**config.mk**
```make
export PLATFORM = ihp-sg13g2
export DESIGN_NAME = alu_sequencer
export DESIGN_NICKNAME = d
export VERILOG_FILES = /design/src/rtl/alu_sequencer.sv
export SDC_FILE = /design/constraint.sdc
export NUM_CORES = 1
export LEC_CHECK = 0
export ABC_CLOCK_PERIOD_IN_PS = 2100
export BUFFER_PORTS_ARGS = -buffer_cell sg13g2_buf_4
export CAP_MARGIN = 20
export CORE_MARGIN = 24
export CORE_UTILIZATION = 35
export DETAILED_ROUTE_END_ITERATION = 8
export PLACE_DENSITY_LB_ADDON = 0.3
export SLEW_MARGIN = 15
export SYNTH_ARGS = -nofsm -noshare
export SYNTH_HDL_FRONTEND = slang
export SYNTH_SLANG_ARGS = --single-unit
```
**constraint.sdc**
```tcl
create_clock -name clk -period 2.1 [get_ports clk]
set_clock_uncertainty 0.2 [all_clocks]
set_input_delay 0.105 -clock clk [delete_from_list [all_inputs] [get_ports clk]]
set_output_delay 0.105 -clock clk [all_outputs]
set_load 0.005 [all_outputs]
```
**src/rtl/alu_sequencer.sv**
```systemverilog
// alu_sequencer: sequences two-operand ALU operations over an 8 x 16-bit
// register file using an external combinational ALU.
//   clk, reset              : rising-edge clock, synchronous active-high reset
//   cmd_valid/cmd_ready     : command handshake (op, ra, rb, rd, wb)
//   ld_valid/ld_ready       : register preload handshake (ld_reg, ld_data)
//   alu_a/alu_b/alu_op      : registered operands and op driven to the ALU
//   alu_q, alu_* flags      : ALU results, captured during EXEC
//   done                    : one-cycle pulse after write-back
//   flags                   : {overflow, less, equal, greater, zero}, registered
//   dbg_sel/dbg_data        : combinational register-file read port
module alu_sequencer #(
   parameter bit R0_ZERO = 1'b1,
   localparam int unsigned DW  = 16,
   localparam int unsigned AW  = 3,
   localparam int unsigned OPW = 4,
   localparam int unsigned FW  = 5
) (
   input  logic           clk,
   input  logic           reset,
   input  logic           cmd_valid,
   output logic           cmd_ready,
   input  logic [OPW-1:0] cmd_op,
   input  logic [AW-1:0]  cmd_ra,
   input  logic [AW-1:0]  cmd_rb,
   input  logic [AW-1:0]  cmd_rd,
   input  logic           cmd_wb,
   input  logic           ld_valid,
   output logic           ld_ready,
   input  logic [AW-1:0]  ld_reg,
   input  logic [DW-1:0]  ld_data,
   output logic [DW-1:0]  alu_a,
   output logic [DW-1:0]  alu_b,
   output logic [OPW-1:0] alu_op,
   input  logic [DW-1:0]  alu_q,
   input  logic           alu_overflow,
   input  logic           alu_less,
   input  logic           alu_equal,
   input  logic           alu_greater,
   input  logic           alu_zero,
   output logic           done,
   output logic [FW-1:0]  flags,
   input  logic [AW-1:0]  dbg_sel,
   output logic [DW-1:0]  dbg_data
);

   localparam int unsigned NREG = 1 << AW;

   typedef enum logic [1:0] {
      S_IDLE  = 2'd0,
      S_READ  = 2'd1,
      S_EXEC  = 2'd2,
      S_WRITE = 2'd3
   } state_t;

   typedef struct packed {
      logic [OPW-1:0] op;
      logic [AW-1:0]  ra;
      logic [AW-1:0]  rb;
      logic [AW-1:0]  rd;
      logic           wb;
   } cmd_t;

   state_t          state, state_nxt;
   cmd_t            cmd_q;
   logic [DW-1:0]   regs [NREG];
   logic [DW-1:0]   cap_q;
   logic [FW-1:0]   cap_flags;
   logic [DW-1:0]   rf_a, rf_b;
   logic            cmd_accept;
   logic            ld_write, wb_write;

   // Register-file read ports; r0 is forced to zero when R0_ZERO is set
   assign rf_a     = (R0_ZERO && cmd_q.ra == '0) ? '0 : regs[cmd_q.ra];
   assign rf_b     = (R0_ZERO && cmd_q.rb == '0) ? '0 : regs[cmd_q.rb];
   assign dbg_data = (R0_ZERO && dbg_sel == '0)  ? '0 : regs[dbg_sel];

   // Handshakes; a pending load blocks command acceptance
   assign ld_ready   = (state == S_IDLE) && !reset;
   assign cmd_ready  = (state == S_IDLE) && !ld_valid && !reset;
   assign cmd_accept = cmd_valid && cmd_ready;

   assign ld_write = (state == S_IDLE) && ld_valid && !(R0_ZERO && ld_reg == '0);
   assign wb_write = (state == S_WRITE) && cmd_q.wb && !(R0_ZERO && cmd_q.rd == '0);

   // State register
   always_ff @(posedge clk) begin
      if (reset) state <= S_IDLE;
      else       state <= state_nxt;
   end

   // Next-state logic
   always_comb begin
      state_nxt = state;
      case (state)
         S_IDLE:  if (cmd_accept) state_nxt = S_READ;
         S_READ:  state_nxt = S_EXEC;
         S_EXEC:  state_nxt = S_WRITE;
         S_WRITE: state_nxt = S_IDLE;
         default: state_nxt = S_IDLE;
      endcase
   end

   // Datapath: register file, command latch, ALU operand and result registers
   always_ff @(posedge clk) begin
      if (reset) begin
         for (int i = 0; i < int'(NREG); i++) regs[i] <= '0;
         cmd_q     <= '0;
         alu_a     <= '0;
         alu_b     <= '0;
         alu_op    <= '0;
         cap_q     <= '0;
         cap_flags <= '0;
         flags     <= '0;
         done      <= 1'b0;
      end else begin
         done <= 1'b0;
         if (ld_write) regs[ld_reg] <= ld_data;
         if (cmd_accept) cmd_q <= '{op: cmd_op, ra: cmd_ra, rb: cmd_rb,
                                    rd: cmd_rd, wb: cmd_wb};
         if (state == S_READ) begin
            alu_a  <= rf_a;
            alu_b  <= rf_b;
            alu_op <= cmd_q.op;
         end
         if (state == S_EXEC) begin
            cap_q     <= alu_q;
            cap_flags <= {alu_overflow, alu_less, alu_equal, alu_greater, alu_zero};
         end
         if (wb_write) regs[cmd_q.rd] <= cap_q;
         if (state == S_WRITE) begin
            flags <= cap_flags;
            done  <= 1'b1;
         end
      end
   end

endmodule
```
== Word level (Yosys, flattened, before mapping) ==
Memories as Yosys holds them, arrays and structs flattened. A register that Yosys moved wholly into a read port is not among the register bits.
Index checks and enable logic that the tools add are counted.

* Flip-flop bits (word level): 79
* Word-level logic and storage cells: 62
* Bits of input ports: 61
* Memories kept: 1
* Bits in writable memories: 128
* Output and inout bits: 60

* Reductions and logical operators: 20
* Muxes and demuxes: 24
* Equal/unequal tests: 4

{| class="wikitable"
|+ Memories
! name !! depth !! bits a word !! read ports !! clocked after Yosys merged registers in !! wr ports !! line !! source
|-
| regs || 8 || 16 || 3 || 2 || 8 || 65 || <nowiki>logic [DW-1:0] regs [NREG];</nowiki>
|}

{| class="wikitable"
|+ Operators with widths
! cell !! number
|-
| 2-to-1 mux 16 bit || 5
|-
| OR reduction 16 bit || 2
|-
| 2-to-1 mux 3 bit || 6
|-
| zero test 3 bit || 5
|-
| 2-to-1 mux 1 bit || 11
|-
| logical AND 1 bit || 8
|-
| one-hot mux 2 bit (4 select lines) || 1
|-
| equality test 2 bit (second input constant) || 2
|-
| zero test 1 bit || 4
|-
| equality test 2 x 1 -> 1 bit (second input constant) || 1
|-
| zero test 2 bit || 1
|-
| 2-to-1 mux 2 bit || 1
|-
| inequality test 2 bit (second input constant) || 1
|}

== Depth between registers and ports, before layout ==
Gate-level depths: netlist of the first run.

* Depth after elaboration: 9
* Gate-level depth with buffers: 10
* Depth with buffers taken out: 6

== Worst setup path before layout of the first run ==
OpenSTA, ideal clock, no wires.

* Path kind: register -> register
* Start: reg state[1]
* End: mem regs[2][5]
* Path slack: 0.600 ns
* Cell stages (with the launch flop): 10
* Setup time: 0.122 ns
* Clock period less this slack: 1.500 ns
* Data required time: 1.778 ns
* Path buffers: 4
* Data arrival time: 1.178 ns
* Cells stage by stage: dfrbpq_1 > buf_8 > nand3b_1 > buf_4 > nor2_1 > mux2_1 > a21oi_1 > buf_8 > buf_8 > mux2_1

{| class="wikitable"
|+ RTL lines
! item !! line !! source
|-
| start: declaration || 63 || <nowiki>state_t state, state_nxt;</nowiki>
|-
| start signal: assignment || 88 || <nowiki>else state <= state_nxt;</nowiki>
|-
| end: declaration || 65 ||
|}

== Worst setup path after layout of the first run ==
* Start: reg state[1]
* End: reg cmd_q[1] (netlist name)

* Word-level cells in the longest chain between the ends: 4

{| class="wikitable"
|+ Ends and longest elaborated chain
! item !! line !! source
|-
| zero test 2 bit || 79 || <nowiki>assign cmd_ready = (state == S_IDLE) && !ld_valid && !reset;</nowiki>
|-
| logical AND 1 bit (2 in series) || 79 ||
|-
| logical AND 1 bit || 80 || <nowiki>assign cmd_accept = cmd_valid && cmd_ready;</nowiki>
|-
| end signal: assignment || 118 || <nowiki>if (cmd_accept) cmd_q <= '{op: cmd_op, ra: cmd_ra, rb: cmd_rb,</nowiki>
|-
| end: declaration || 64 || <nowiki>cmd_t cmd_q;</nowiki>
|}

Every way passes these cells.
A chain may end at the register's enable or synchronous reset.

==> results of run 1 <==
layer usage:
| metal | track usage, % | wire length [microns] | share of wire, % |
|---|---|---|---|
| Metal4 | 0.04581 | 782 | 1.7 |
| Metal5 | 0 | 7 | 0.015 |
| Metal3 | 12.35 | 21640 | 47 |
| Metal2 | 16.99 | 23550 | 51 |
worst max-delay path by stage:
stage / startpoint / endpoint / slack (ns) / cells after the start
6_report: state[1] / cmd_q[1] / 0.13 / 8
5_1_grt: state[1] / cmd_q[1] / 0.01 / 8
4_1_cts: state[1] / cmd_q[1] / 0.03 / 8
3_5_place_dp: state[1] / regs[6][10] / 0.25 / 7
3_3_place_gp: state[1] / regs[6][9] / 0.28 / 7
2_1_floorplan: state[1] / regs[2][5] / 0.60 / 9
cells by family after synthesis:
group           count (synthesis)  share of synthesized area [%]
simple gates                  406                          16.17
compound gates                200                          10.15
flops                         197                          47.36
mux                           177                          20.46
buf+inv                       127                          5.832
other cells                     1                        0.03561
sequential cells by signal (all words and copies together), names as in the netlist, named ones only:
register   cells
cap_flags      5
alu_a         16
alu_b         16
cap_q         16
regs         112
done           1
cmd_q         14
flags          5
alu_op         4
state          2
tightest hold or removal path, cell delays in order:
cell	delay (ns)
buf_4	0.07
nand2b_1	0.05
or3_1	0.09
a21oi_1	0.05
buf_2	0.13
mux2_1	0.11
area by class of cell:
| class | count | area share, % |
|---|---|---|
| tie cells | 197 | 5.459 |
| flip-flops and latches | 197 | 36.85 |
| repair buffers | 328 | 15.35 |
| inverters | 4 | 0.08313 |
| clock buffers | 49 | 5.743 |
| clock inverters | 5 | 0.1039 |
| multi-input cells | 783 | 36.41 |
power breakdown:
| group | total [mW] | switching, mW | internal, mW |
|---|---|---|---|
| sequential | 5.26 | 0.0586 | 5.20 |
| clock | 3.46 | 1.19 | 2.27 |
| combinational | 0.675 | 0.301 | 0.374 |
stage by stage:
| step | power, mW | util, % |
|---|---|---|
| 3_5_place_dp | 5.890 | 40.75 |
| 5_1_grt | 9.669 | 45.64 |
| 4_1_cts | 9.439 | 45.61 |
| 6_report | 9.397 | 45.64 |
| 2_1_floorplan | 5.697 | - |
| 3_3_place_gp | 5.883 | 40.75 |
what timing repair did:
item / in CTS / in global routing
endpoints found under the setup margin: 0 / 1
setup buffers: 0 / 2
hold buffers: 77 / 0
gates resized for setup: 0 / 1
hold endpoints to repair: 162 / 0
cell usage in the layout (no fill, tap or decap), types with 2 or more instances in the layout:
cell,n
nand2b_1,86
mux4_1,48
a21oi_1,98
buf_4,124
tiehi,197
nor2_1,115
mux2_1,129
buf_8,34
a22oi_1,52
buf_16,16
buf_2,14
o21ai_1,20
or2_1,2
dlygate4sd3_1,77
buf_1,112
a221oi_1,29
nand2_1,112
nor2b_1,75
or3_1,2
nor3_1,5
and2_1,4
inv_1,9
dfrbpq_1,197
==> flow_metrics.env, run 1 <==
export IMPL_rsz0062_at_grt="no"
export IMPL_cp_required_ns=2.16
export IMPL_hold_slack_ns=0.07951
export IMPL_cpMostUsedCell="dlygate4sd3_1"
export IMPL_min_period_ns=1.967
export IMPL_antenna_cells=0
export IMPL_coreArea_sq_mm=0.05738
export IMPL_ys_seq_area_share_pct=47.36
export IMPL_cp_top_family="buffers and inverters"
export IMPL_initial_core_util_pct=35.52
export IMPL_antenna_found_initial=0
export IMPL_hpwl_microns=36030
export IMPL_cts_tree="built"
export IMPL_drive_above_1_share_pct=12.16
export IMPL_seqCellArea_sq_mm=0.009651
export IMPL_dr_pass1_iters=6
export IMPL_ys_ff_latch=197
export IMPL_boundaryPins=121
export IMPL_cp_max_fo=8
export IMPL_avgSynthCellArea_sq_um=18.39
export IMPL_hold_class="in2reg"
export IMPL_dr_total_vias=8973
export IMPL_clk_pin_slew_ns=0.03
export IMPL_fin_area_sq_mm=0.02619
export IMPL_hold_viol=0
export IMPL_hold_path_cell_count=6
export IMPL_synth_common_cells="197 x dfrbpq_1, 129 x mux2_1, 115 x nor2_1"
export IMPL_r2r_slack_ns=0.13
export IMPL_synth_area_sq_mm=0.02038
export IMPL_synth_top_cell_area_share_pct=47.36
export IMPL_worstMarginPinSlew_ns=0.6063
export IMPL_dp_slack_ns=0.2522
export IMPL_max_cap_viol_count=0
export IMPL_worstSkewPairLatency_ns=0.38
export IMPL_cts_root_buffer="buf_8"
export IMPL_drv_fanout=1
export IMPL_powerDensity_mw_per_mm2=358.8
export IMPL_placed_cells=1430
export IMPL_nWellTaps=0
export IMPL_path_class="reg2reg"
export IMPL_finalNonFillerCells=1563
export IMPL_grt_pass1_vias=9600
export IMPL_finalSetupViolations=0
export IMPL_start_kind="flop"
export IMPL_violations="fanout limit"
export IMPL_ys_types=27
export IMPL_path_cells="buf_1 > or3_1 > nor2_1 > and2_2 > nand2_1 > dlygate4sd3_1 > a21oi_1 > dlygate4sd3_1"
export IMPL_place_congestion=0.4966
export IMPL_placed_area_sq_mm=0.02339
export IMPL_crit_arrival_ns=2.03
export IMPL_cts_buffers=49
export IMPL_leakagePower_nw=2106
export IMPL_slowest_stage="dlygate4sd3_1"
export IMPL_slew_viol_final=0
export IMPL_fin_ws_ns=0.1332
export IMPL_yosysWarnings=1
export IMPL_synth_area_leaders="dfrbpq_1 47%, mux2_1 11%, mux4_1 9.0%, a21oi_1 4.4%, nor2_1 4.1%"
export IMPL_wirelength_microns=45980
export IMPL_die_x_microns=289.3
export IMPL_holdPathEnd="regs[2][13]"
export IMPL_clock_fmax_mhz=508.4
export IMPL_drt_iter0_drc=446
export IMPL_synth_area_leader_cell="dfrbpq_1"
export IMPL_hp_start="ld_reg[1]"
export IMPL_tns_ns=0
export IMPL_finalCritPeriodShare_pct=93.66
export IMPL_clock_sinks=197
export IMPL_slowest_delay_ns=0.38
export IMPL_synthFlopType="dfrbpq_1"
export IMPL_grt_max_degree=17
export IMPL_dieArea_sq_mm=0.08370
export IMPL_die_h_microns=289.3
export IMPL_gr_usage_all_layers_pct=7.237
export IMPL_rr_worst_depth=8
export IMPL_grt_pass1_wl_microns=69890
export IMPL_clk_path_buf_depth=3
export IMPL_layout_nets=1621
export IMPL_port_buffers=120
export IMPL_post_drt_wl_per_cell_microns=29.42
export IMPL_ant_nets=0
export IMPL_r2r_start="state[1]"
export IMPL_synth_most_common_cell="dfrbpq_1"
export IMPL_critPathBufInv=3
export IMPL_grt_overflow=0
export IMPL_drc=0
export IMPL_htree_levels=5
export IMPL_r2r_end="cmd_q[1]"
export IMPL_relSlewSlack_pct=75.82
export IMPL_end_kind="flop"
export IMPL_syn_to_final_growth_pct=28.51
export IMPL_irDropWorstVdd_mv=7.217
export IMPL_synthCells=1108
export IMPL_multiInputGateArea_sq_mm=0.009536
export IMPL_status="complete, but fails checks"
export IMPL_fill_cells=3388
export IMPL_vias_per_cell=5.741
export IMPL_rows=63
No activity file was read; power rests on OpenSTA's default activity.
==> run 2: changes to the inputs <==
--- a/config.mk
+++ b/config.mk
@@ -5,7 +5,7 @@
 export SDC_FILE = /design/constraint.sdc
 export NUM_CORES = 1
 export LEC_CHECK = 0
-export ABC_CLOCK_PERIOD_IN_PS = 2100
+export ABC_CLOCK_PERIOD_IN_PS = 2400
 export BUFFER_PORTS_ARGS = -buffer_cell sg13g2_buf_4
 export CAP_MARGIN = 20
 export CORE_MARGIN = 24
==> constraint.sdc (replaced) <==
create_clock -name clk -period 2.4 [get_ports clk]
set_clock_uncertainty 0.2 [all_clocks]
set_input_delay 0.12 -clock clk [delete_from_list [all_inputs] [get_ports clk]]
set_output_delay 0.12 -clock clk [all_outputs]
set_load 0.005 [all_outputs]
==> flow_metrics.env, run 2 (synthesized netlist as in run 1, its figures left out) <==
export IMPL_drt_iter0_drc=468
export IMPL_status="complete, but fails checks"
export IMPL_boundaryPins=121
export IMPL_clk_pin_slew_ns=0.03
export IMPL_crit_arrival_ns=2.26
export IMPL_drv_fanout=1
export IMPL_irDropWorstVdd_mv=9.083
export IMPL_path_cells="buf_1 > or3_1 > nor2_1 > and2_1 > buf_1 > nand2_1 > dlygate4sd3_1 > a21oi_1 > dlygate4sd3_1"
export IMPL_finalNonFillerCells=1552
export IMPL_r2r_slack_ns=0.20
export IMPL_place_congestion=0.4972
export IMPL_relSlewSlack_pct=76.59
export IMPL_wl_metal2_microns=22280
export IMPL_slowest_delay_ns=0.39
export IMPL_largest_register_ffs=112
export IMPL_hold_viol=0
export IMPL_dr_total_vias=8854
export IMPL_dr_pass1_iters=4
export IMPL_grt_overflow=0
export IMPL_die_h_microns=289.3
export IMPL_grt_pass1_wl_microns=69180
export IMPL_antenna_found_initial=0
export IMPL_rsz0062_at_grt="no"
export IMPL_vias_per_cell=5.705
export IMPL_leakagePower_nw=2117
export IMPL_clock_fmax_mhz=453.8
export IMPL_start_kind="flop"
export IMPL_nWellTaps=0
export IMPL_syn_to_final_growth_pct=27.85
export IMPL_grt_max_degree=17
export IMPL_wirelength_microns=45290
export IMPL_finalCritPeriodShare_pct=91.82
export IMPL_die_x_microns=289.3
export IMPL_coreArea_sq_mm=0.05738
export IMPL_drive_above_1_share_pct=11.66
export IMPL_min_period_ns=2.204
export IMPL_powerDensity_mw_per_mm2=314.4
export IMPL_clk_path_buf_depth=3
export IMPL_hp_start="ld_valid"
export IMPL_post_drt_wl_per_cell_microns=29.18
export IMPL_path_class="reg2reg"
export IMPL_slew_viol_final=0
export IMPL_rows=63
export IMPL_grt_pass1_vias=9673
export IMPL_hold_class="in2reg"
export IMPL_cp_required_ns=2.46
export IMPL_top_register="regs"
export IMPL_cp_max_fo=8
export IMPL_gr_usage_all_layers_pct=7.161
export IMPL_violations="fanout limit"
export IMPL_cts_root_buffer="buf_8"
export IMPL_port_buffers=120
export IMPL_clock_sinks=197
export IMPL_hold_path_cell_count=5
export IMPL_antenna_cells=0
export IMPL_cts_tree="built"
export IMPL_r2r_start="state[1]"
export IMPL_final_cell_mix="197 x dfrbpq_1, 197 x tiehi, 129 x mux2_1"
export IMPL_dr_wl_metal3_microns=21880
export IMPL_dr_wl_metal4_microns=1132
export IMPL_max_cap_viol_count=0
export IMPL_end_kind="flop"
export IMPL_tns_ns=0
export IMPL_ant_nets=0
export IMPL_finalSetupViolations=0
export IMPL_layout_nets=1610
export IMPL_worstSkewPairLatency_ns=0.38
export IMPL_initial_core_util_pct=35.52
export IMPL_slowest_stage="dlygate4sd3_1"
export IMPL_fill_cells=3372
export IMPL_rr_worst_depth=9
export IMPL_cp_startpoint="state[1]"
export IMPL_drc=0
export IMPL_hpwl_microns=35990
export IMPL_htree_levels=5
export IMPL_cts_buffers=49
export IMPL_dieArea_sq_mm=0.08370
export IMPL_placed_cells=1424
export IMPL_worstMarginPinSlew_ns=0.5869
export IMPL_cts_repair_resized=0
==> run 2: changes by cell type in the layout (fill, tap and decap cells not counted) <==
cell / change
and2_1: +1
and2_2: -1
buf_2: -6
buf_4: -2
dlygate4sd3_1: -3
==> run 2: through the flow <==
step / area (sq um) / hold WS [ns] / setup slack [ns] / power [mW] / utilization, %
floorplan: 21800 / 0.02576 / 0.9002 / 4.985 / -
global placement: 23320 / 0.07910 / 0.4787 / 5.142 / 40.63
detailed placement: 23320 / 0.08506 / 0.4539 / 5.148 / 40.63
CTS: 26060 / 0.02796 / 0.2415 / 8.232 / 45.41
global route: 26060 / 0.05321 / 0.04875 / 8.438 / 45.41
finish: 26060 / 0.05155 / 0.1963 / 8.192 / 45.41
==> run 2: report_power, final <==
| part | switching (mW) | internal, mW |
|---|---|---|
| logic | 0.253 | 0.321 |
| clock network | 1.03 | 1.99 |
| registers | 0.0537 | 4.55 |
==> run 2: repair_timing <==
item	CTS	global route
setup buffers	0	0
hold endpoints to repair	136	0
hold buffers	74	0
==> run 2: final timing paths <==
kind | to
setup / recovery | cmd_q[10]
hold / removal | regs[1][3]
hold reg to reg | alu_b[15]
setup reg to reg | cmd_q[10]
==> run 2: metal layers <==
layer | part of all wire (%) | vias to the layer above | GRT usage, %
Metal5 | 0 | - | 0
Metal3 | 48 | 139 | 12.49
Metal2 | 49 | 3958 | 16.33
Metal4 | 2.5 | 0 | 0.1883
Metal1 | - | 4757 | -
==> run 2: layout make-up <==
type | instances | area, sq um | share of cell area [%]
flip-flops and latches | 197 | 9651 | 37.04
clock buffers | 49 | 1504 | 5.773
clock inverters | 5 | 27.22 | 0.1044
tie cells | 197 | 1430 | 5.487
multi-input cells | 783 | 9535 | 36.59
inverters | 4 | 21.77 | 0.08356
repair buffers | 317 | 3888 | 14.92
==> run 2: critical path: cells and delay by family, from the launching register on <==
kind	cells	cell delay [ns]
AO/OA/AOI/OAI	1	0.06
buffers and inverters	4	1.06
flip-flops	1	0.18
AND/OR/NAND/NOR	4	0.58
==> run 3: changes to the inputs <==
--- a/config.mk
+++ b/config.mk
@@ -5,13 +5,13 @@
 export SDC_FILE = /design/constraint.sdc
 export NUM_CORES = 1
 export LEC_CHECK = 0
-export ABC_CLOCK_PERIOD_IN_PS = 2400
+export ABC_CLOCK_PERIOD_IN_PS = 2150
 export BUFFER_PORTS_ARGS = -buffer_cell sg13g2_buf_4
 export CAP_MARGIN = 20
 export CORE_MARGIN = 24
 export CORE_UTILIZATION = 35
 export DETAILED_ROUTE_END_ITERATION = 8
-export PLACE_DENSITY_LB_ADDON = 0.3
+export PLACE_DENSITY = 0.65
 export SLEW_MARGIN = 15
 export SYNTH_ARGS = -nofsm -noshare
 export SYNTH_HDL_FRONTEND = slang
==> constraint.sdc (replaced) <==
create_clock -name clk -period 2.15 [get_ports clk]
set_clock_uncertainty 0.2 [all_clocks]
set_input_delay 0.1075 -clock clk [delete_from_list [all_inputs] [get_ports clk]]
set_output_delay 0.1075 -clock clk [all_outputs]
set_load 0.005 [all_outputs]
==> flow_metrics.env, run 3 (synthesized netlist as in run 1, its figures left out) <==
export IMPL_status="complete, but fails checks"
export IMPL_violations="fanout limit"
export IMPL_max_cap_viol_count=0
export IMPL_slowest_stage="dlygate4sd3_1"
export IMPL_clock_sinks=197
export IMPL_irDropWorstVdd_mv=8.665
export IMPL_cp_top_family="buffers and inverters"
export IMPL_end_kind="flop"
export IMPL_relSlewSlack_pct=81.74
export IMPL_dr_total_vias=8842
export IMPL_dr_wl_metal3_microns=20820
export IMPL_grt_pass1_vias=9471
export IMPL_start_kind="flop"
export IMPL_crit_arrival_ns=2.05
export IMPL_worst_path_stages=8
export IMPL_antenna_cells=0
export IMPL_r2r_slack_ns=0.15
export IMPL_placed_area_sq_mm=0.02342
export IMPL_final_cell_mix="197 x dfrbpq_1, 197 x tiehi, 129 x mux2_1"
export IMPL_finalSetupViolations=0
export IMPL_rr_worst_depth=8
export IMPL_drc=0
export IMPL_port_buffers=120
export IMPL_worstSkewPairLatency_ns=0.38
export IMPL_fin_ws_ns=0.1524
export IMPL_drt_iter0_drc=402
export IMPL_post_drt_wl_per_cell_microns=28.32
export IMPL_initial_core_util_pct=35.52
export IMPL_antenna_found_initial=0
export IMPL_cpMostUsedCell="dlygate4sd3_1"
export IMPL_p_total_mw=9.145
export IMPL_hpwl_microns=35380
export IMPL_wl_metal2_microns=22200
export IMPL_clock_fmax_mhz=500.6
export IMPL_gr_usage_all_layers_pct=6.929
export IMPL_htree_levels=5
export IMPL_largest_register_ffs=112
export IMPL_cts_tree="built"
export IMPL_cp_max_fo=8
export IMPL_grt_overflow=0
export IMPL_critPathBufInv=3
export IMPL_holdPathEnd="regs[3][0]"
export IMPL_drive_above_1_share_pct=12.53
export IMPL_grt_max_degree=17
export IMPL_vias_per_cell=5.712
export IMPL_postCtsSetupRepairBufs=0
export IMPL_rows=63
export IMPL_fin_area_sq_mm=0.02602
export IMPL_clk_path_buf_depth=3
export IMPL_nWellTaps=0
export IMPL_multiInputGateArea_sq_mm=0.009540
export IMPL_hp_start="ld_reg[2]"
export IMPL_r2r_end="cmd_q[0]"
export IMPL_seqCellArea_sq_mm=0.009651
export IMPL_dr_wl_metal4_microns=776
export IMPL_powerDensity_mw_per_mm2=351.5
export IMPL_hold_viol=0
export IMPL_worstMarginPinSlew_ns=0.4578
export IMPL_leakagePower_nw=2121
export IMPL_die_h_microns=289.3
export IMPL_dr_pass1_iters=5
export IMPL_finalCritPeriodShare_pct=92.91
export IMPL_slew_viol_final=0
export IMPL_min_period_ns=1.998
export IMPL_dieArea_sq_mm=0.08370
export IMPL_path_cells="buf_1 > or3_1 > nor2_2 > and2_2 > nand2_1 > dlygate4sd3_1 > a21oi_1 > dlygate4sd3_1"
export IMPL_cp_required_ns=2.21
export IMPL_path_class="reg2reg"
export IMPL_wirelength_microns=43830
export IMPL_die_x_microns=289.3
export IMPL_maxUsedRoutingLayer="Metal5"
export IMPL_rsz0062_at_grt="no"
export IMPL_cts_buffers=49
export IMPL_tns_ns=0
export IMPL_ant_nets=0
export IMPL_place_congestion=0.5044
export IMPL_boundaryPins=121
export IMPL_clk_pin_slew_ns=0.03
export IMPL_cts_root_buffer="buf_8"
export IMPL_grt_pass1_wl_microns=67440
export IMPL_r2r_start="state[0]"
export IMPL_fill_cells=3372
export IMPL_top_register="regs"
export IMPL_dp_slack_ns=0.3192
export IMPL_syn_to_final_growth_pct=27.65
export IMPL_fin_util_pct=45.34
export IMPL_coreArea_sq_mm=0.05738
export IMPL_drv_fanout=1
export IMPL_slowest_delay_ns=0.39
export IMPL_hold_path_cell_count=4
export IMPL_hold_class="in2reg"
export IMPL_layout_nets=1606
## run 3: cell types whose count changed in the layout (fill, tap and decap cells not counted), moves of 2 or more
| cell | change |
|---|---|
| dlygate4sd3_1 | -9 |
| buf_1 | -6 |
| buf_2 | +6 |
| buf_4 | +3 |
| buf_8 | +2 |
## run 3: timing repair
action	4_1_cts	5_1_grt
endpoints found under the hold margin	156	0
hold buffers	65	0
setup endpoints to repair	0	5
resized for setup	0	2
## run 3: how the worst max path moves through the flow
stage	from	end
global route	state[1]	cmd_q[0]
floorplan	state[1]	regs[2][5]
detailed placement	reset	regs[2][11]
finish	state[0]	cmd_q[0]
CTS	state[0]	cmd_q[3]
global placement	reset	regs[2][11]
## run 3: stage by stage
stage / instances / hold WS, ns
global placement: 1429 / 0.06136
global route: 1548 / 0.02498
CTS: 1548 / 0.02461
floorplan: 1304 / 0.01326
finish: 1548 / 0.05443
detailed placement: 1429 / 0.06761
## run 3: report_power, final
group	switching, mW	internal, mW
registers	0.0570	5.08
logic	0.283	0.356
clock network	1.15	2.22
## run 3: layer usage
layer / vias up / GRT usage, %
Metal4: 5 / 0.02545
Metal5: - / 0
Metal3: 125 / 11.99
Metal2: 3946 / 16.07
Metal1: 4766 / -
## run 3: cell type report
type | instances | share of cell area (%)
clock buffer | 49 | 5.781
clock inverter | 5 | 0.1046
inverter | 4 | 0.08369
multi-input combinational | 783 | 36.67
sequential | 197 | 37.09
tie | 197 | 5.495
timing repair buffer | 313 | 14.77
## run 3: worst register-to-register path: cells and delay by family (launching register included)
family	cells	stage delay, ns
buf+inv	3	0.90
simple gates	4	0.53
flops	1	0.17
compound gates	1	0.08
